--- config.mk ---
export PLATFORM = asap7
export DESIGN_NAME = fft_input_loader_flat
export DESIGN_NICKNAME = d
export VERILOG_FILES = /design/src/rtl/fft_input_loader_if.sv /design/src/rtl/fft_input_loader.sv /design/src/flat_wrapper.sv
export SDC_FILE = /design/constraint.sdc
export NUM_CORES = 1
export LEC_CHECK = 0
export BUFFER_PORTS_ARGS = -buffer_cell BUFx2_ASAP7_75t_R
export CORE_UTILIZATION = 51
export CORNER = BC
export CTS_CLUSTER_DIAMETER = 20
export DETAILED_ROUTE_END_ITERATION = 8
export PLACE_DENSITY_LB_ADDON = 0.3
export SLEW_MARGIN = 10
export SYNTH_ARGS = -nofsm -noshare
export SYNTH_HDL_FRONTEND = slang
export SYNTH_SLANG_ARGS = --single-unit
--- constraint.sdc ---
# times in ps, capacitances in fF
create_clock -name clk -period 220 [get_ports clk]
set_clock_uncertainty 15 [all_clocks]
set_input_delay 22 -clock clk [delete_from_list [all_inputs] [get_ports clk]]
set_output_delay 22 -clock clk [all_outputs]
set_load 5 [all_outputs]
--- src/rtl/fft_input_loader_if.sv ---
// ============================================================================
//  Module      : fft_input_loader_if
//  Description : Bundle of the streaming sample input and the bit-reversed
//                frame output of the FFT input loader.
//                master : sample source / frame consumer side
//                slave  : the loader itself
//  Signals     : s_data/s_valid/s_last/s_ready  - time-domain sample stream
//                frame_data/frame_valid/frame_ready - 32-point frame handoff
//                sync_err    - one-cycle pulse on s_last misalignment
//                frame_count - frames consumed downstream (mod 256)
//  Revision    : 1.0 - initial release
// ============================================================================
`default_nettype none

interface fft_input_loader_if #(
    parameter int DW = 8
);
    logic [DW-1:0]        s_data;
    logic                 s_valid;
    logic                 s_last;
    logic                 s_ready;
    logic [32*2*DW-1:0]   frame_data;
    logic                 frame_valid;
    logic                 frame_ready;
    logic                 sync_err;
    logic [7:0]           frame_count;

    modport master (
        output s_data, s_valid, s_last, frame_ready,
        input  s_ready, frame_data, frame_valid, sync_err, frame_count
    );

    modport slave (
        input  s_data, s_valid, s_last, frame_ready,
        output s_ready, frame_data, frame_valid, sync_err, frame_count
    );
endinterface

`default_nettype wire

--- src/rtl/fft_input_loader.sv ---
// ============================================================================
//  Module      : fft_input_loader
//  Description : Collects 32 real samples per frame into a ping-pong pair of
//                banks, storing each sample at its bit-reversed address so
//                the full bank presents a radix-2 DIT ready frame. Imaginary
//                halves are zero.
//  Ports       : clk  - clock, rising edge
//                rst  - synchronous active-high reset
//                bus  - fft_input_loader_if.slave (sample in, frame out)
//  Revision    : 1.0 - initial release
// ============================================================================
`default_nettype none

module fft_input_loader #(
    parameter int DW = 8
) (
    input  logic               clk,
    input  logic               rst,
    fft_input_loader_if.slave  bus
);

    localparam int c_N = 32;

    logic [DW-1:0] bank_q [2][c_N];
    logic [4:0]    wr_cnt_q,      wr_cnt_d;
    logic          wr_sel_q,      wr_sel_d;
    logic          rd_sel_q,      rd_sel_d;
    logic [1:0]    full_q,        full_d;
    logic          sync_err_q,    sync_err_d;
    logic [7:0]    frame_count_q, frame_count_d;

    logic          w_accept;
    logic          w_consume;
    logic          w_last_slot;

    function automatic logic [4:0] bitrev5(input logic [4:0] v);
        return {v[0], v[1], v[2], v[3], v[4]};
    endfunction

    assign bus.s_ready     = !rst && !full_q[wr_sel_q];
    assign w_accept        = bus.s_valid && bus.s_ready;
    assign w_consume       = full_q[rd_sel_q] && bus.frame_ready;
    assign w_last_slot     = (wr_cnt_q == 5'd31);

    assign bus.frame_valid = full_q[rd_sel_q];
    assign bus.sync_err    = sync_err_q;
    assign bus.frame_count = frame_count_q;

    // Bank words are already in bit-reversed order, so word j maps straight
    // onto output word j.
    generate
        for (genvar j = 0; j < c_N; j++) begin : g_word
            assign bus.frame_data[2*DW*j +: 2*DW] = {bank_q[rd_sel_q][j], {DW{1'b0}}};
        end
    endgenerate

    // Completion and consumption always target different banks: completion
    // needs full[wr_sel]=0, consumption needs full[rd_sel]=1, so both may
    // update full_d in the same cycle without conflict.
    always_comb begin
        full_d        = full_q;
        wr_cnt_d      = wr_cnt_q;
        wr_sel_d      = wr_sel_q;
        rd_sel_d      = rd_sel_q;
        sync_err_d    = 1'b0;
        frame_count_d = frame_count_q;

        if (w_accept) begin
            if (w_last_slot) begin
                full_d[wr_sel_q] = 1'b1;
                wr_sel_d         = !wr_sel_q;
                wr_cnt_d         = 5'd0;
                sync_err_d       = !bus.s_last;
            end else if (bus.s_last) begin
                // Early s_last: drop the partial frame and resynchronise.
                wr_cnt_d   = 5'd0;
                sync_err_d = 1'b1;
            end else begin
                wr_cnt_d = wr_cnt_q + 5'd1;
            end
        end

        if (w_consume) begin
            full_d[rd_sel_q] = 1'b0;
            rd_sel_d         = !rd_sel_q;
            frame_count_d    = frame_count_q + 8'd1;
        end
    end

    always_ff @(posedge clk) begin
        if (rst) begin
            wr_cnt_q      <= 5'd0;
            wr_sel_q      <= 1'b0;
            rd_sel_q      <= 1'b0;
            full_q        <= 2'b00;
            sync_err_q    <= 1'b0;
            frame_count_q <= 8'd0;
            for (int b = 0; b < 2; b++) begin
                for (int w = 0; w < c_N; w++) begin
                    bank_q[b][w] <= '0;
                end
            end
        end else begin
            wr_cnt_q      <= wr_cnt_d;
            wr_sel_q      <= wr_sel_d;
            rd_sel_q      <= rd_sel_d;
            full_q        <= full_d;
            sync_err_q    <= sync_err_d;
            frame_count_q <= frame_count_d;
            if (w_accept) begin
                bank_q[wr_sel_q][bitrev5(wr_cnt_q)] <= bus.s_data;
            end
        end
    end

endmodule

`default_nettype wire

--- src/flat_wrapper.sv ---
// flat-port wrapper written by rule: the top's interface ports become plain ports
module fft_input_loader_flat 
#(
    parameter int DW = 8
)
  (clk, rst, bus_s_data, bus_s_valid, bus_s_last, bus_frame_ready, bus_s_ready, bus_frame_data, bus_frame_valid, bus_sync_err, bus_frame_count);
  fft_input_loader_if #(.DW(DW)) bus_i ();
  input  logic clk;
  input  logic rst;
  input wire logic [$bits(bus_i.s_data)-1:0] bus_s_data;
  input wire logic [$bits(bus_i.s_valid)-1:0] bus_s_valid;
  input wire logic [$bits(bus_i.s_last)-1:0] bus_s_last;
  input wire logic [$bits(bus_i.frame_ready)-1:0] bus_frame_ready;
  output wire logic [$bits(bus_i.s_ready)-1:0] bus_s_ready;
  output wire logic [$bits(bus_i.frame_data)-1:0] bus_frame_data;
  output wire logic [$bits(bus_i.frame_valid)-1:0] bus_frame_valid;
  output wire logic [$bits(bus_i.sync_err)-1:0] bus_sync_err;
  output wire logic [$bits(bus_i.frame_count)-1:0] bus_frame_count;
  assign bus_i.s_data = bus_s_data;
  assign bus_i.s_valid = bus_s_valid;
  assign bus_i.s_last = bus_s_last;
  assign bus_i.frame_ready = bus_frame_ready;
  assign bus_s_ready = bus_i.s_ready;
  assign bus_frame_data = bus_i.frame_data;
  assign bus_frame_valid = bus_i.frame_valid;
  assign bus_sync_err = bus_i.sync_err;
  assign bus_frame_count = bus_i.frame_count;
  fft_input_loader #(.DW(DW)) u_core (.clk(clk), .rst(rst), .bus(bus_i));
endmodule
==> impl_metrics.yaml <==
run_status:
  outcome: "complete, but fails checks"
  failed_checks: "negative setup slack"
layout:
  nNetsFinal: 3355
  fillers: 3636
  layout-drive-gt1-share_pct: 31.84
  final_util_pct: 59.91
  syn2layout_area_growth_pct: 16.56
  antenna-diode-count: 0
yosys:
  yosysWarnings: 1
  ys_seq_area_share_pct: 41.16
  synthCells: 3004
  ys_ff_latch: 531
  ys_types: 41
  netlist_area_um2: 376.2
  syn_area_per_cell_um2: 0.1252
drt:
  drc: 0
  antenna_left: 0
  wirelength_um: 10030
  drtPass1Iterations: 4
  wire_per_inst_um: 2.778
  vias: 27730
  first_iter_violations: 523
  drt-vias-per-instance: 7.677
global_route:
  grtUsagem4_pct: 3.601
  grt_util_m3_pct: 28.14
  grt-busiest-layer: "M2"
  grt-ovfl-total: 0
  grt_max_degree: 62
  gr-usage-m2_pct: 30.50
  grt_pass1_vias: 24520
  grtUsageTotal_pct: 13.35
  grt_pass1_wl_um: 14410
power_and_ir_drop:
  clockPowerShare_pct: 40.0
  ir_drop_mv: 9.903
  sw_frac_of_total_pct: 24.19
  pwr_density_cell_nw_per_um2: 15900
  power.switching_mw: 1.687
  leakage_nw: 328.9
  p_comb_share_pct: 7.3
  p_seq_share_pct: 52.7
  power.internal_mw: 5.286
sta:
  slew_viol_final: 0
  timing.fmax_ghz: 3.536
  fin_ws_ps: -62.77
  rsz0062_at_grt: "yes"
  period_needed_ps: 282.8
  tns_ps: -14494
  fin_crit_sh_pct: 128.5
  hold_viol_final: 0
  relSlewSlack_pct: 50.91
  setup_viol_count_final: 422
  tightest_slew_ps: 157.1
floorplan:
  row_count: 100
  start_util_pct: 51.40
  die_y_um: 29.16
  coreArea_um2: 731.9
  io_pins: 536
  die_area_um2: 850.2
  die_x_um: 29.16
worst_setup_path:
  rr_endpoint: "u_core.bank_q[1][119]"
  cp_max_fo: 8
  crit_required_ps: 183
  worst_path_largest_cell_delay_ps: 56
  endpoint_kind: "output port"
  cp.buffers_inverters: 4
  cp_slowest_cell: "DFFHQNx3"
  crit_path_frequent_cell: "BUFx12f"
  worst-path-stages: 6
  critical_path_class: "reg2out"
  cp_data_arrival_time_ps: 246
  crit_chain: "BUFx6f > BUFx12f > BUFx12f > NAND2x1 > OA21x2 > BUFx4f"
  start_kind: "flop"
  critPathTopFamily: "buffers and inverters"
  r2r-start: "u_core.wr_cnt_q[1]"
  reg2reg_slack_ps: -9
  endpoint: "bus_frame_data[363]"
  reg2regPathDepth: 6
flow_run:
  drv_cap: 0
cts:
  worstSkewPairLatency_ps: 77
  cts-root-buf: "BUFx8"
  clock_path_buffers: 3
  htreeDepth: 1
  cts_buffers: 27
  cts.sinks: 531
  cts_tree: "built"
  path_clk_slew_ps: 17
min_path:
  min_path_type: "in2reg"
  hp-start: "bus_s_data[4]"
placed_design:
  routabilityCongestion: 0.5917
  dp_hpwl_um: 7174
  port_buffers: 279
[per-layer routing]
| layer | vias to the layer above | wire, um |
|---|---|---|
| M5 | 2 | 331 |
| M6 | 2 | 0 |
| M4 | 406 | 1305 |
| M2 | 14930 | 3418 |
| M7 | - | 3 |
| M1 | 10140 | - |
| M3 | 2241 | 4975 |
[cell families (layout without fill, tap and decap cells)]
family                    count (synthesis)  count (layout)  synth area share, %
AOI/OAI and AO/OA                       885             885                26.36
buffers and inverters                   831             933                14.22
and+or+nand+nor                         751             751                18.03
DFF                                     531             531                41.16
xor gates and xnor gates                  5               5               0.2132
other                                     1             256              0.01163
[stage by stage]
| stage | total power, mW | setup slack (ps) | instances | area (um^2) | hold slack [ps] |
|---|---|---|---|---|---|
| 4_1_cts | 6.972 | -57.40 | 3600 | 426.6 | 0.4360 |
| 6_report | 6.974 | -62.77 | 3612 | 438.5 | 4.853 |
| 3_5_place_dp | 4.278 | 3.345 | 3473 | 398.3 | 20.05 |
| 3_3_place_gp | 4.277 | 5.125 | 3473 | 398.3 | 19.70 |
| 5_1_grt | 7.084 | -68.33 | 3612 | 438.5 | 1.685 |
| 2_1_floorplan | 4.308 | 0.9307 | 3259 | 387.3 | 8.044 |
[cell type report]
type	count	area, um^2	area share [%]
clock buffers	46	11.84	2.700
clock inverters	2	0.1750	0.03990
inverters	327	14.38	3.278
multi-input cells	1641	171.9	39.21
flip-flops and latches	531	154.9	35.32
well taps	251	7.319	1.669
tie cells	256	11.20	2.554
repair buffers	558	66.79	15.23
[sequential cells by signal (all words and copies together), names as in the netlist, named ones only]
signal                  count
u_core.rd_sel_q             1
u_core.bus.frame_count      8
u_core.full_q               2
u_core.wr_cnt_q             5
u_core.bank_q             512
u_core.bus.sync_err         1
u_core.wr_sel_q             1
[power by group through the flow]
stage / sequential (mW) / combinational (mW) / clock, mW
2_1_floorplan: 3.80 / 0.509 / 0
3_3_place_gp: 3.80 / 0.477 / 0
3_5_place_dp: 3.80 / 0.478 / 0
4_1_cts: 3.68 / 0.500 / 2.79
5_1_grt: 3.67 / 0.526 / 2.89
6_report: 3.67 / 0.511 / 2.79
[what timing repair did]
action                                  in CTS  in global routing
hold endpoints to repair                   472                  0
setup buffers                                8                  2
pin swaps                                    0                  4
gates resized for setup                    299                310
endpoints found under the setup margin     318                486
gates cloned                                20                 11
hold buffers                                52                  0
[worst min path at each step]
stage / endpoint / slack [ps] / cells after the start
2_1_floorplan: flop / 8 / 1
6_report: u_core.bank_q[0][4] / 5 / 7
3_5_place_dp: u_core.bank_q[1][139] / 20 / 1
5_1_grt: u_core.bank_q[0][4] / 2 / 7
4_1_cts: u_core.bank_q[0][4] / 0.4 / 7
3_3_place_gp: u_core.bank_q[1][137] / 20 / 1
[worst register-to-register path, delay by kind of cell, from the launching register on]
kind            cells  stage delay (ps)
simple gates        3               88
flops               1               46
buf+inv             2               41
compound gates      1               23
[cell usage in the layout, fill, tap and decap left out, types with 2 or more instances in the layout]
master	synthesis	final
INVx1	325	325
BUFx6f	11	196
BUFx3	64	136
AO21x1	154	154
AND5x1	3	3
NAND2x2	10	81
BUFx16f	0	27
AND5x2	2	2
INVx5	1	2
OAI22x1	122	122
OR4x1	20	20
AO32x1	56	56
BUFx8	0	4
NOR2x1	84	84
OA31x2	3	3
NAND2x1	284	213
AND4x1	20	20
TIELOx1	1	256
OR5x1	3	3
BUFx24	0	4
OA21x2	316	316
BUFx2	424	146
AND2x2	34	34
OA211x2	2	2
DFFHQNx1	531	530
BUFx12f	3	35
BUFx4f	2	48
BUFx12	0	6
AOI21x1	10	10
OR2x2	11	11
AOI211x1	18	18
XNOR2x2	5	5
AND3x1	98	98
OR3x1	176	176
OAI21x1	201	201
[cell usage after synthesis (all sizes together)]
cell / instances / share of area, %
OR5: 3 / 0.093
DFFHQN: 531 / 41
OR3: 177 / 4.1
NOR3: 1 / 0.043
OR2: 12 / 0.30
AO21: 155 / 3.6
AO32: 56 / 1.7
OA31: 3 / 0.17
OR4: 20 / 0.54
AO221: 1 / 0.039
NOR2: 84 / 2.0
AND5: 5 / 0.25
OA21: 316 / 8.6
TIELO: 1 / 0.012
AO211: 1 / 0.062
AOI21: 10 / 0.31
AND4: 20 / 0.54
OAI21: 201 / 6.2
AND3: 100 / 2.4
AND2: 35 / 0.83
OA211: 2 / 0.062
INV: 327 / 3.8
NAND2: 294 / 7.0
AOI211: 18 / 0.84
OAI22: 122 / 4.7
XNOR2: 5 / 0.21
BUF: 504 / 10
No activity file was read; power rests on OpenSTA's default activity.
